$ cat src/rtl/gen_skid_reg.sv
// rtl/gen_skid_reg.sv - valid/ready pipeline register with two-entry skid buffer and flush
// Optional statistics counters are enabled with GEN_SKID_REG_STATS_EN.
module gen_skid_reg #(
    parameter int                    DATA_WIDTH  = 32,
    parameter logic [DATA_WIDTH-1:0] RESET_VALUE = '0
`ifdef GEN_SKID_REG_STATS_EN
    ,
    parameter int                    CNT_WIDTH   = 16
`endif
) (
    input  logic                  reg_clock_input,
    input  logic                  reg_input_reset,
    input  logic [DATA_WIDTH-1:0] reg_input_data,
    input  logic                  reg_input_valid,
    output logic                  reg_input_ready,
    input  logic                  reg_input_flush,
    output logic [DATA_WIDTH-1:0] reg_output_data,
    output logic                  reg_output_valid,
    input  logic                  reg_output_ready
`ifdef GEN_SKID_REG_STATS_EN
    ,
    output logic [CNT_WIDTH-1:0]  reg_stat_xfer_count,
    output logic [CNT_WIDTH-1:0]  reg_stat_stall_count
`endif
);

    localparam logic [1:0] ST_EMPTY = 2'd0;
    localparam logic [1:0] ST_BUSY  = 2'd1;
    localparam logic [1:0] ST_FULL  = 2'd2;

    logic [1:0]            state_q, state_d;
    logic [DATA_WIDTH-1:0] main_q, main_d;
    logic [DATA_WIDTH-1:0] skid_q, skid_d;
    logic                  ready_q, ready_d;
    logic                  in_fire, out_fire;

    assign in_fire          = reg_input_valid & ready_q;
    assign out_fire         = reg_output_valid & reg_output_ready;
    assign reg_input_ready  = ready_q;
    assign reg_output_valid = (state_q != ST_EMPTY);
    assign reg_output_data  = main_q;

    always_comb begin
        state_d = state_q;
        main_d  = main_q;
        skid_d  = skid_q;
        case (state_q)
            ST_EMPTY: begin
                if (in_fire) begin
                    state_d = ST_BUSY;
                    main_d  = reg_input_data;
                end
            end
            ST_BUSY: begin
                if (in_fire && out_fire) begin
                    main_d = reg_input_data;
                end else if (in_fire) begin
                    state_d = ST_FULL;
                    skid_d  = reg_input_data;
                end else if (out_fire) begin
                    state_d = ST_EMPTY;
                end
            end
            ST_FULL: begin
                if (out_fire) begin
                    state_d = ST_BUSY;
                    main_d  = skid_q;
                end
            end
            default: state_d = ST_EMPTY;
        endcase
        // Flush wins over every transition; data is left as-is since it is invalid afterwards.
        if (reg_input_flush) begin
            state_d = ST_EMPTY;
            main_d  = main_q;
            skid_d  = skid_q;
        end
        ready_d = (state_d != ST_FULL);
    end

    always_ff @(posedge reg_clock_input or posedge reg_input_reset) begin
        if (reg_input_reset) begin
            state_q <= ST_EMPTY;
            main_q  <= RESET_VALUE;
            skid_q  <= RESET_VALUE;
            ready_q <= 1'b1;
        end else begin
            state_q <= state_d;
            main_q  <= main_d;
            skid_q  <= skid_d;
            ready_q <= ready_d;
        end
    end

`ifdef GEN_SKID_REG_STATS_EN
    logic [CNT_WIDTH-1:0] xfer_q, xfer_d;
    logic [CNT_WIDTH-1:0] stall_q, stall_d;

    always_comb begin
        xfer_d  = xfer_q;
        stall_d = stall_q;
        if (out_fire) begin
            xfer_d = xfer_q + 1'b1;
        end
        if (reg_output_valid && !reg_output_ready) begin
            stall_d = stall_q + 1'b1;
        end
    end

    always_ff @(posedge reg_clock_input or posedge reg_input_reset) begin
        if (reg_input_reset) begin
            xfer_q  <= '0;
            stall_q <= '0;
        end else begin
            xfer_q  <= xfer_d;
            stall_q <= stall_d;
        end
    end

    assign reg_stat_xfer_count  = xfer_q;
    assign reg_stat_stall_count = stall_q;
`endif

endmodule

$ cat config.mk
export PLATFORM = ihp-sg13g2
export DESIGN_NAME = gen_skid_reg
export DESIGN_NICKNAME = d
export VERILOG_FILES = /design/src/rtl/gen_skid_reg.sv
export SDC_FILE = /design/constraint.sdc
export NUM_CORES = 1
export LEC_CHECK = 0
export ABC_AREA = 1
export BUFFER_PORTS_ARGS = -buffer_cell sg13g2_buf_2
export CAP_MARGIN = 20
export CORE_MARGIN = 18
export CORE_UTILIZATION = 50
export DETAILED_ROUTE_END_ITERATION = 16
export PLACE_DENSITY_LB_ADDON = 0.3
export SKIP_LAST_GASP = 1
export SYNTH_ARGS = -nofsm -noshare
export SYNTH_HDL_FRONTEND = slang
export SYNTH_SLANG_ARGS = --single-unit
$ cat constraint.sdc
create_clock -name reg_clock_input -period 1.6 [get_ports reg_clock_input]
set_input_delay 0.16 -clock reg_clock_input [delete_from_list [all_inputs] [get_ports reg_clock_input]]
set_output_delay 0.16 -clock reg_clock_input [all_outputs]
set_load 0.02 [all_outputs]
==> results of run 1 <==
critical path: stages:
cell and delay [ns]:
dlygate4sd3_1 0.36, buf_2 0.08, inv_1 0.12, nand3_1 0.35
buf_1 0.22, nand2_1 0.06, nand2_1 0.06
area by class of cell:
class                      instances  area share [%]
clock buffer                      17            5.58
clock inverter                    13            1.01
inverter                          40            3.26
multi-input combinational        241            28.0
sequential                        67            46.8
timing repair buffer             123            15.4
cell families (layout without fill, tap and decap cells):
| group | count (synthesis) | in the layout | synth area share (%) |
|---|---|---|---|
| and+or+nand+nor | 174 | 174 | 23.2 |
| AOI/OAI and AO/OA | 67 | 67 | 10.4 |
| DFF | 67 | 67 | 56.1 |
| buffers and inverters | 65 | 193 | 10.4 |
registers in the layout, indices dropped and copies added (netlist names):
| name | cells |
|---|---|
| state_q | 2 |
| reg_input_ready | 1 |
| skid_q | 32 |
| reg_output_data | 32 |
cell usage in the layout, fill, tap and decap left out, drive strengths merged:
cell type    instances
nand3               33
o21ai               33
dfrbpq              67
nor2b                1
nor2                35
nand2              104
dlygate4sd3          6
nor3                 1
buf                134
inv                 53
a21oi               34
per-stage QoR:
| step | setup slack [ns] | total power, mW | utilization [%] | hold WS [ns] |
|---|---|---|---|---|
| floorplan | 0.0612 | 3.17 | - | 0.216 |
| global placement | 0.485 | 3.38 | 56.8 | 0.277 |
| detailed placement | 0.448 | 3.41 | 56.8 | 0.279 |
| CTS | 0.406 | 4.67 | 61.1 | 0.00215 |
| global route | 0.316 | 4.84 | 61.7 | 0.000597 |
| finish | 0.399 | 4.64 | 61.7 | 0.0175 |
how the worst max path moves through the flow:
stage / startpoint / end / slack [ns]
floorplan: reg_input_reset / reg_input_ready$_DFF_PP1_ / 0.06
finish: reg_input_flush / reg_output_data[26]$_DFFE_PP0P_ / 0.40
CTS: reg_input_flush / reg_output_data[26]$_DFFE_PP0P_ / 0.41
global placement: state_q[1]$_DFF_PP0_ / reg_output_data[31]$_DFFE_PP0P_ / 0.48
detailed placement: reg_input_flush / reg_output_data[26]$_DFFE_PP0P_ / 0.45
global route: reg_input_flush / reg_output_data[15]$_DFFE_PP0P_ / 0.32
power by group:
part	internal (mW)	switching [mW]
Clock	0.776	0.472
Sequential	2.69	0.0835
Combinational	0.242	0.372
Total	3.71	0.928
per-layer routing:
layer | GRT usage (%) | up-vias | share of wire [%]
Metal1 | - | 1473 | -
Metal2 | 19.0 | 1162 | 57
Metal3 | 10.8 | 33 | 41
Metal4 | 0 | 0 | 1.4
Metal5 | 0 | - | 0
==> flow_summary.toml, run 1 <==
[critical_path]
r2r_end = "reg_output_data[31]$_DFFE_PP0P_"
timing.setup.critical_path_class = "in2reg"
reg2reg_slack_ns = 0.44
timing.critical_path.fanout_max = 8
crit_required_ns = 1.81
critical_path.reg2reg.startpoint = "state_q[1]$_DFF_PP0_"
r2r.worst_path.cells = 7
critPathLaunchType = "primary input"
endpoint_kind = "register"
worst-endpoint-arrival_ns = 1.41

[clock_network]
clkTransAtPathRegs_ns = 0.03
cts.sinks = 67
post_cts_sizing = 0
number_of_buffers_created_by_cts = 17
clockRootBuffer = "buf_4"
clk-insertion-delay-late_ns = 0.33
post_cts_setup_inserts = 0
hold_buffers = 2
tritoncts = "built"
cts_buffer_depth = 2
ctsHtreeMaxLevel = 4

[logic_synthesis]
yosysWarnings = 1
most_common_cell_in_the_netlist = "nand2_1"
ys_top_cells_by_area = "dfrbpq_1, nand2_1, a21oi_1"
synth_cells = 373
syn-mean-instance-area_um2 = 15.7
synth_top_area_cell = "dfrbpq_1"
yosys-top-cells-count = "nand2_1, dfrbpq_1, inv_1, a21oi_1, nor2_1"
yosys_register_bits = 67
synth-main-ff-cell = "dfrbpq_1"
post_synth_num_cell_types = 16
synthesis.nets = 410
synth_largest_type_area_fraction_pct = 56.1
seq_area_frac_synth_pct = 56.1
synth.cell_area_um2 = 5860

[cells_and_area]
final_net_count = 527
seq_area_um2 = 3280
multi_input_area_um2 = 1970
number_of_diodes = 0
filler_cells_inserted = 603
post_route_cells_drive_above_1_share_pct = 20.0
post_layout_nonfiller_instances = 501
synthToLayoutAreaGrowth_pct = 19.9
fin_area_um2 = 7020

[detailed_routing]
wirelength_mm = 10.6
metal3RoutedLength_mm = 4.37
via_count = 2668
detail-route-antenna-nets = 0
wl_metal2_mm = 6.03
route.metal4.wl_um = 150
detail_route.iter0.violations = 110
dr_vias_cell = 5.33
drc_errors = 0
routed_len_inst_um = 21.1
detail_route.first_pass.iterations = 4

[place]
io_buf_count = 70
placed_cells = 465
placed_area_um2 = 6460
routabilityCongestion = 0.494
detailed_place_hpwl_mm = 8.25

[sta]
min_period_over_period_pct = 75.1
grt_setup_unrepaired = "no"
worstMarginPinSlew_ns = 0.352
hold_violations = 0
fanout_violations = 1
setup-tns-final_ns = 0
final_max_slew_viol_count = 0
finClkSkew_ns = 0.00450
slew_headroom_pct = 86.0
final-setup-viol-count = 0
fmax_mhz = 833
finalWorstPathRequiredPeriod_ns = 1.20

[die]
dieHeight_um = 144
core_area_um2 = 11400
initial_utilization_pct = 51.5
design.portCount = 71
die_area_um2 = 20800
tap-cell-count = 0
std_cell_rows = 28
dieWidth_um = 144

[hold_path]
holdCritPathClass = "in2reg"
min_from = "reg_input_data[18]"
whs_path_depth = 3
timing.hold.worst_endpoint = "skid_q[18]$_DFFE_PP0P_"

[pwr]
power_leakage_nw = 315
vdd_ir_drop_max_v = 0.00354
power_density_nw_per_um2 = 660

[grt]
number_of_antenna_violations_at_the_first_check_in_global_routing = 0
overflow = 0
grt_max_degree = 17
grt_util_all_layers_pct = 7.19
first_global_vias = 2738
first_pass_grt_wire_length_mm = 17.1

[flow_run]
drv_cap = 0

[run_status]
violations_in_the_final_reports = "max-fanout violations"
run_status = "finished, violations left"
Power figures use the tool's default switching activity.
==> run 2: changes to the inputs <==
- clock period: 1.6 -> 1.1 ns (I/O delays scaled with it)
==> flow_summary.toml, run 2 (synthesized netlist as in run 1, its figures left out) <==
[die]
design.portCount = 71
std_cell_rows = 28
die_area_um2 = 20800
initial_utilization_pct = 51.5
dieWidth_um = 144
dieHeight_um = 144
core_area_um2 = 11400
tap-cell-count = 0

[cells_and_area]
layout.cells.most_common_list = "nand2_1, buf_2, dfrbpq_1, inv_1, buf_1"
synthToLayoutAreaGrowth_pct = 29.9
post_route_cells_drive_above_1_share_pct = 21.9
number_of_diodes = 0
post_layout_nonfiller_instances = 535
multi_input_area_um2 = 1970
seq_area_um2 = 3280
layout.cells.most_common = "nand2_1"
final_net_count = 561
filler_cells_inserted = 554

[detailed_routing]
detail-route-antenna-nets = 0
detail_route.iter0.violations = 170
via_count = 2868
routed_len_inst_um = 21.1
wirelength_mm = 11.3
drc_errors = 0
detail_route.first_pass.iterations = 4
dr_vias_cell = 5.36

[sta]
final_max_slew_viol_count = 0
finalWorstPathRequiredPeriod_ns = 1.01
hold_violations = 0
setup-tns-final_ns = 0
fmax_mhz = 988
setup_slack_of_the_critical_path_after_layout_ns = 0.0878
holdWs_ns = 0.0499
fanout_violations = 1
worstMarginPinSlew_ns = 0.200
slew_headroom_pct = 92.0
grt_setup_unrepaired = "no"
final-setup-viol-count = 0
min_period_over_period_pct = 92.0
finClkSkew_ns = 0.00303

[grt]
grt_max_degree = 17
first_global_vias = 2917
overflow = 0
number_of_antenna_violations_at_the_first_check_in_global_routing = 0
grt_util_all_layers_pct = 7.89
first_pass_grt_wire_length_mm = 18.6

[clock_network]
clockRootBuffer = "buf_4"
cts_buffer_depth = 2
post_cts_setup_inserts = 0
number_of_buffers_created_by_cts = 17
clkTransAtPathRegs_ns = 0.03
cts.sinks = 67
tritoncts = "built"
clk-insertion-delay-late_ns = 0.33
ctsHtreeMaxLevel = 4

[critical_path]
timing.critical_path.fanout_max = 8
critical-path-max-stage-delay_ns = 0.19
worst-endpoint-arrival_ns = 1.22
reg2reg_slack_ns = 0.09
critical_path.slowest_cell = "dfrbpq_1"
critical_path.reg2reg.startpoint = "state_q[0]$_DFF_PP0_"
crit_top_cell = "nand2_1"
timing.setup.critical_path_class = "reg2reg"
crit_required_ns = 1.31
timing.critical_path.cells = "inv_4 > nand2_2 > a21oi_1 > nand3_1 > buf_1 > buf_2 > nand2_1 > nand2_1"
crit_path_start = "state_q[0]$_DFF_PP0_"
endpoint_kind = "register"
critPathLaunchType = "register"

[place]
io_buf_count = 70
post-place-ws_ns = 0.0563
routabilityCongestion = 0.493
detailed_place_hpwl_mm = 8.38
placed_cells = 472

[pwr]
power_density_nw_per_um2 = 899
vdd_ir_drop_max_v = 0.0180
power_leakage_nw = 294

[flow_run]
drv_cap = 0

[run_status]
run_status = "finished, violations left"
violations_in_the_final_reports = "max-fanout violations"

[hold_path]
holdCritPathClass = "in2async"
## run 2: cell types whose count changed in the layout (fill, tap and decap cells not counted), sizes merged
| cell | delta |
|---|---|
| buf | +7 |
| dlygate4sd3 | +27 |
## run 2: path summary, 6_finish.rpt
| path | end | cells past startpoint |
|---|---|---|
| max | reg_output_data[0]$_DFFE_PP0P_ | 8 |
| min | state_q[1]$_DFF_PP0_ | 2 |
| max reg2reg | reg_output_data[0]$_DFFE_PP0P_ | 8 |
| min reg2reg | reg_output_data[4]$_DFFE_PP0P_ | 2 |
| max in group asynchronous | reg_output_data[19]$_DFFE_PP0P_ | 4 |
| min in group reg_clock_input | state_q[0]$_DFF_PP0_ | 4 |
## run 2: critical path: cells and delay by family, from the launching register on
kind                   cells  cell delay, ns
AOI/OAI and AO/OA          1            0.10
buffers and inverters      3            0.31
DFF                        1            0.19
and+or+nand+nor            4            0.30
## run 2: timing repair
item                                    4_1_cts  5_1_grt
hold buffers                                 33        0
gates resized for setup                       0        6
hold endpoints to repair                     33        0
endpoints found under the setup margin        0       19
## run 2: per-stage QoR
stage                     total power, mW  instance area [um2]  utilization (%)
after floorplan                      4.61                 5860                -
after global placement               4.93                 6580             57.9
after detailed placement             4.97                 6580             57.9
after CTS                            6.88                 7590             66.7
after global routing                 7.15                 7610             66.9
final                                6.84                 7610             66.9
## run 2: final cells by class
cell class,count,area share (%)
Clock buffer,17,5.15
Clock inverter,13,0.930
Inverter,40,3.03
Multi-Input combinational cell,241,25.9
Sequential cell,67,43.2
Timing Repair Buffer,157,21.9
## run 2: routing by layer
metal	part of all wire [%]	track usage (%)	up-vias	routed length [um]
Metal4	3.4	0.286	3	385
Metal2	58	21.8	1245	6540
Metal1	-	-	1552	-
Metal3	39	10.9	68	4350
Metal5	0.035	0	-	4
## run 2: where the power goes
part	switching (mW)	internal, mW
Clock	0.692	1.13
Combinational	0.562	0.423
Sequential	0.119	3.91
Total	1.37	5.47
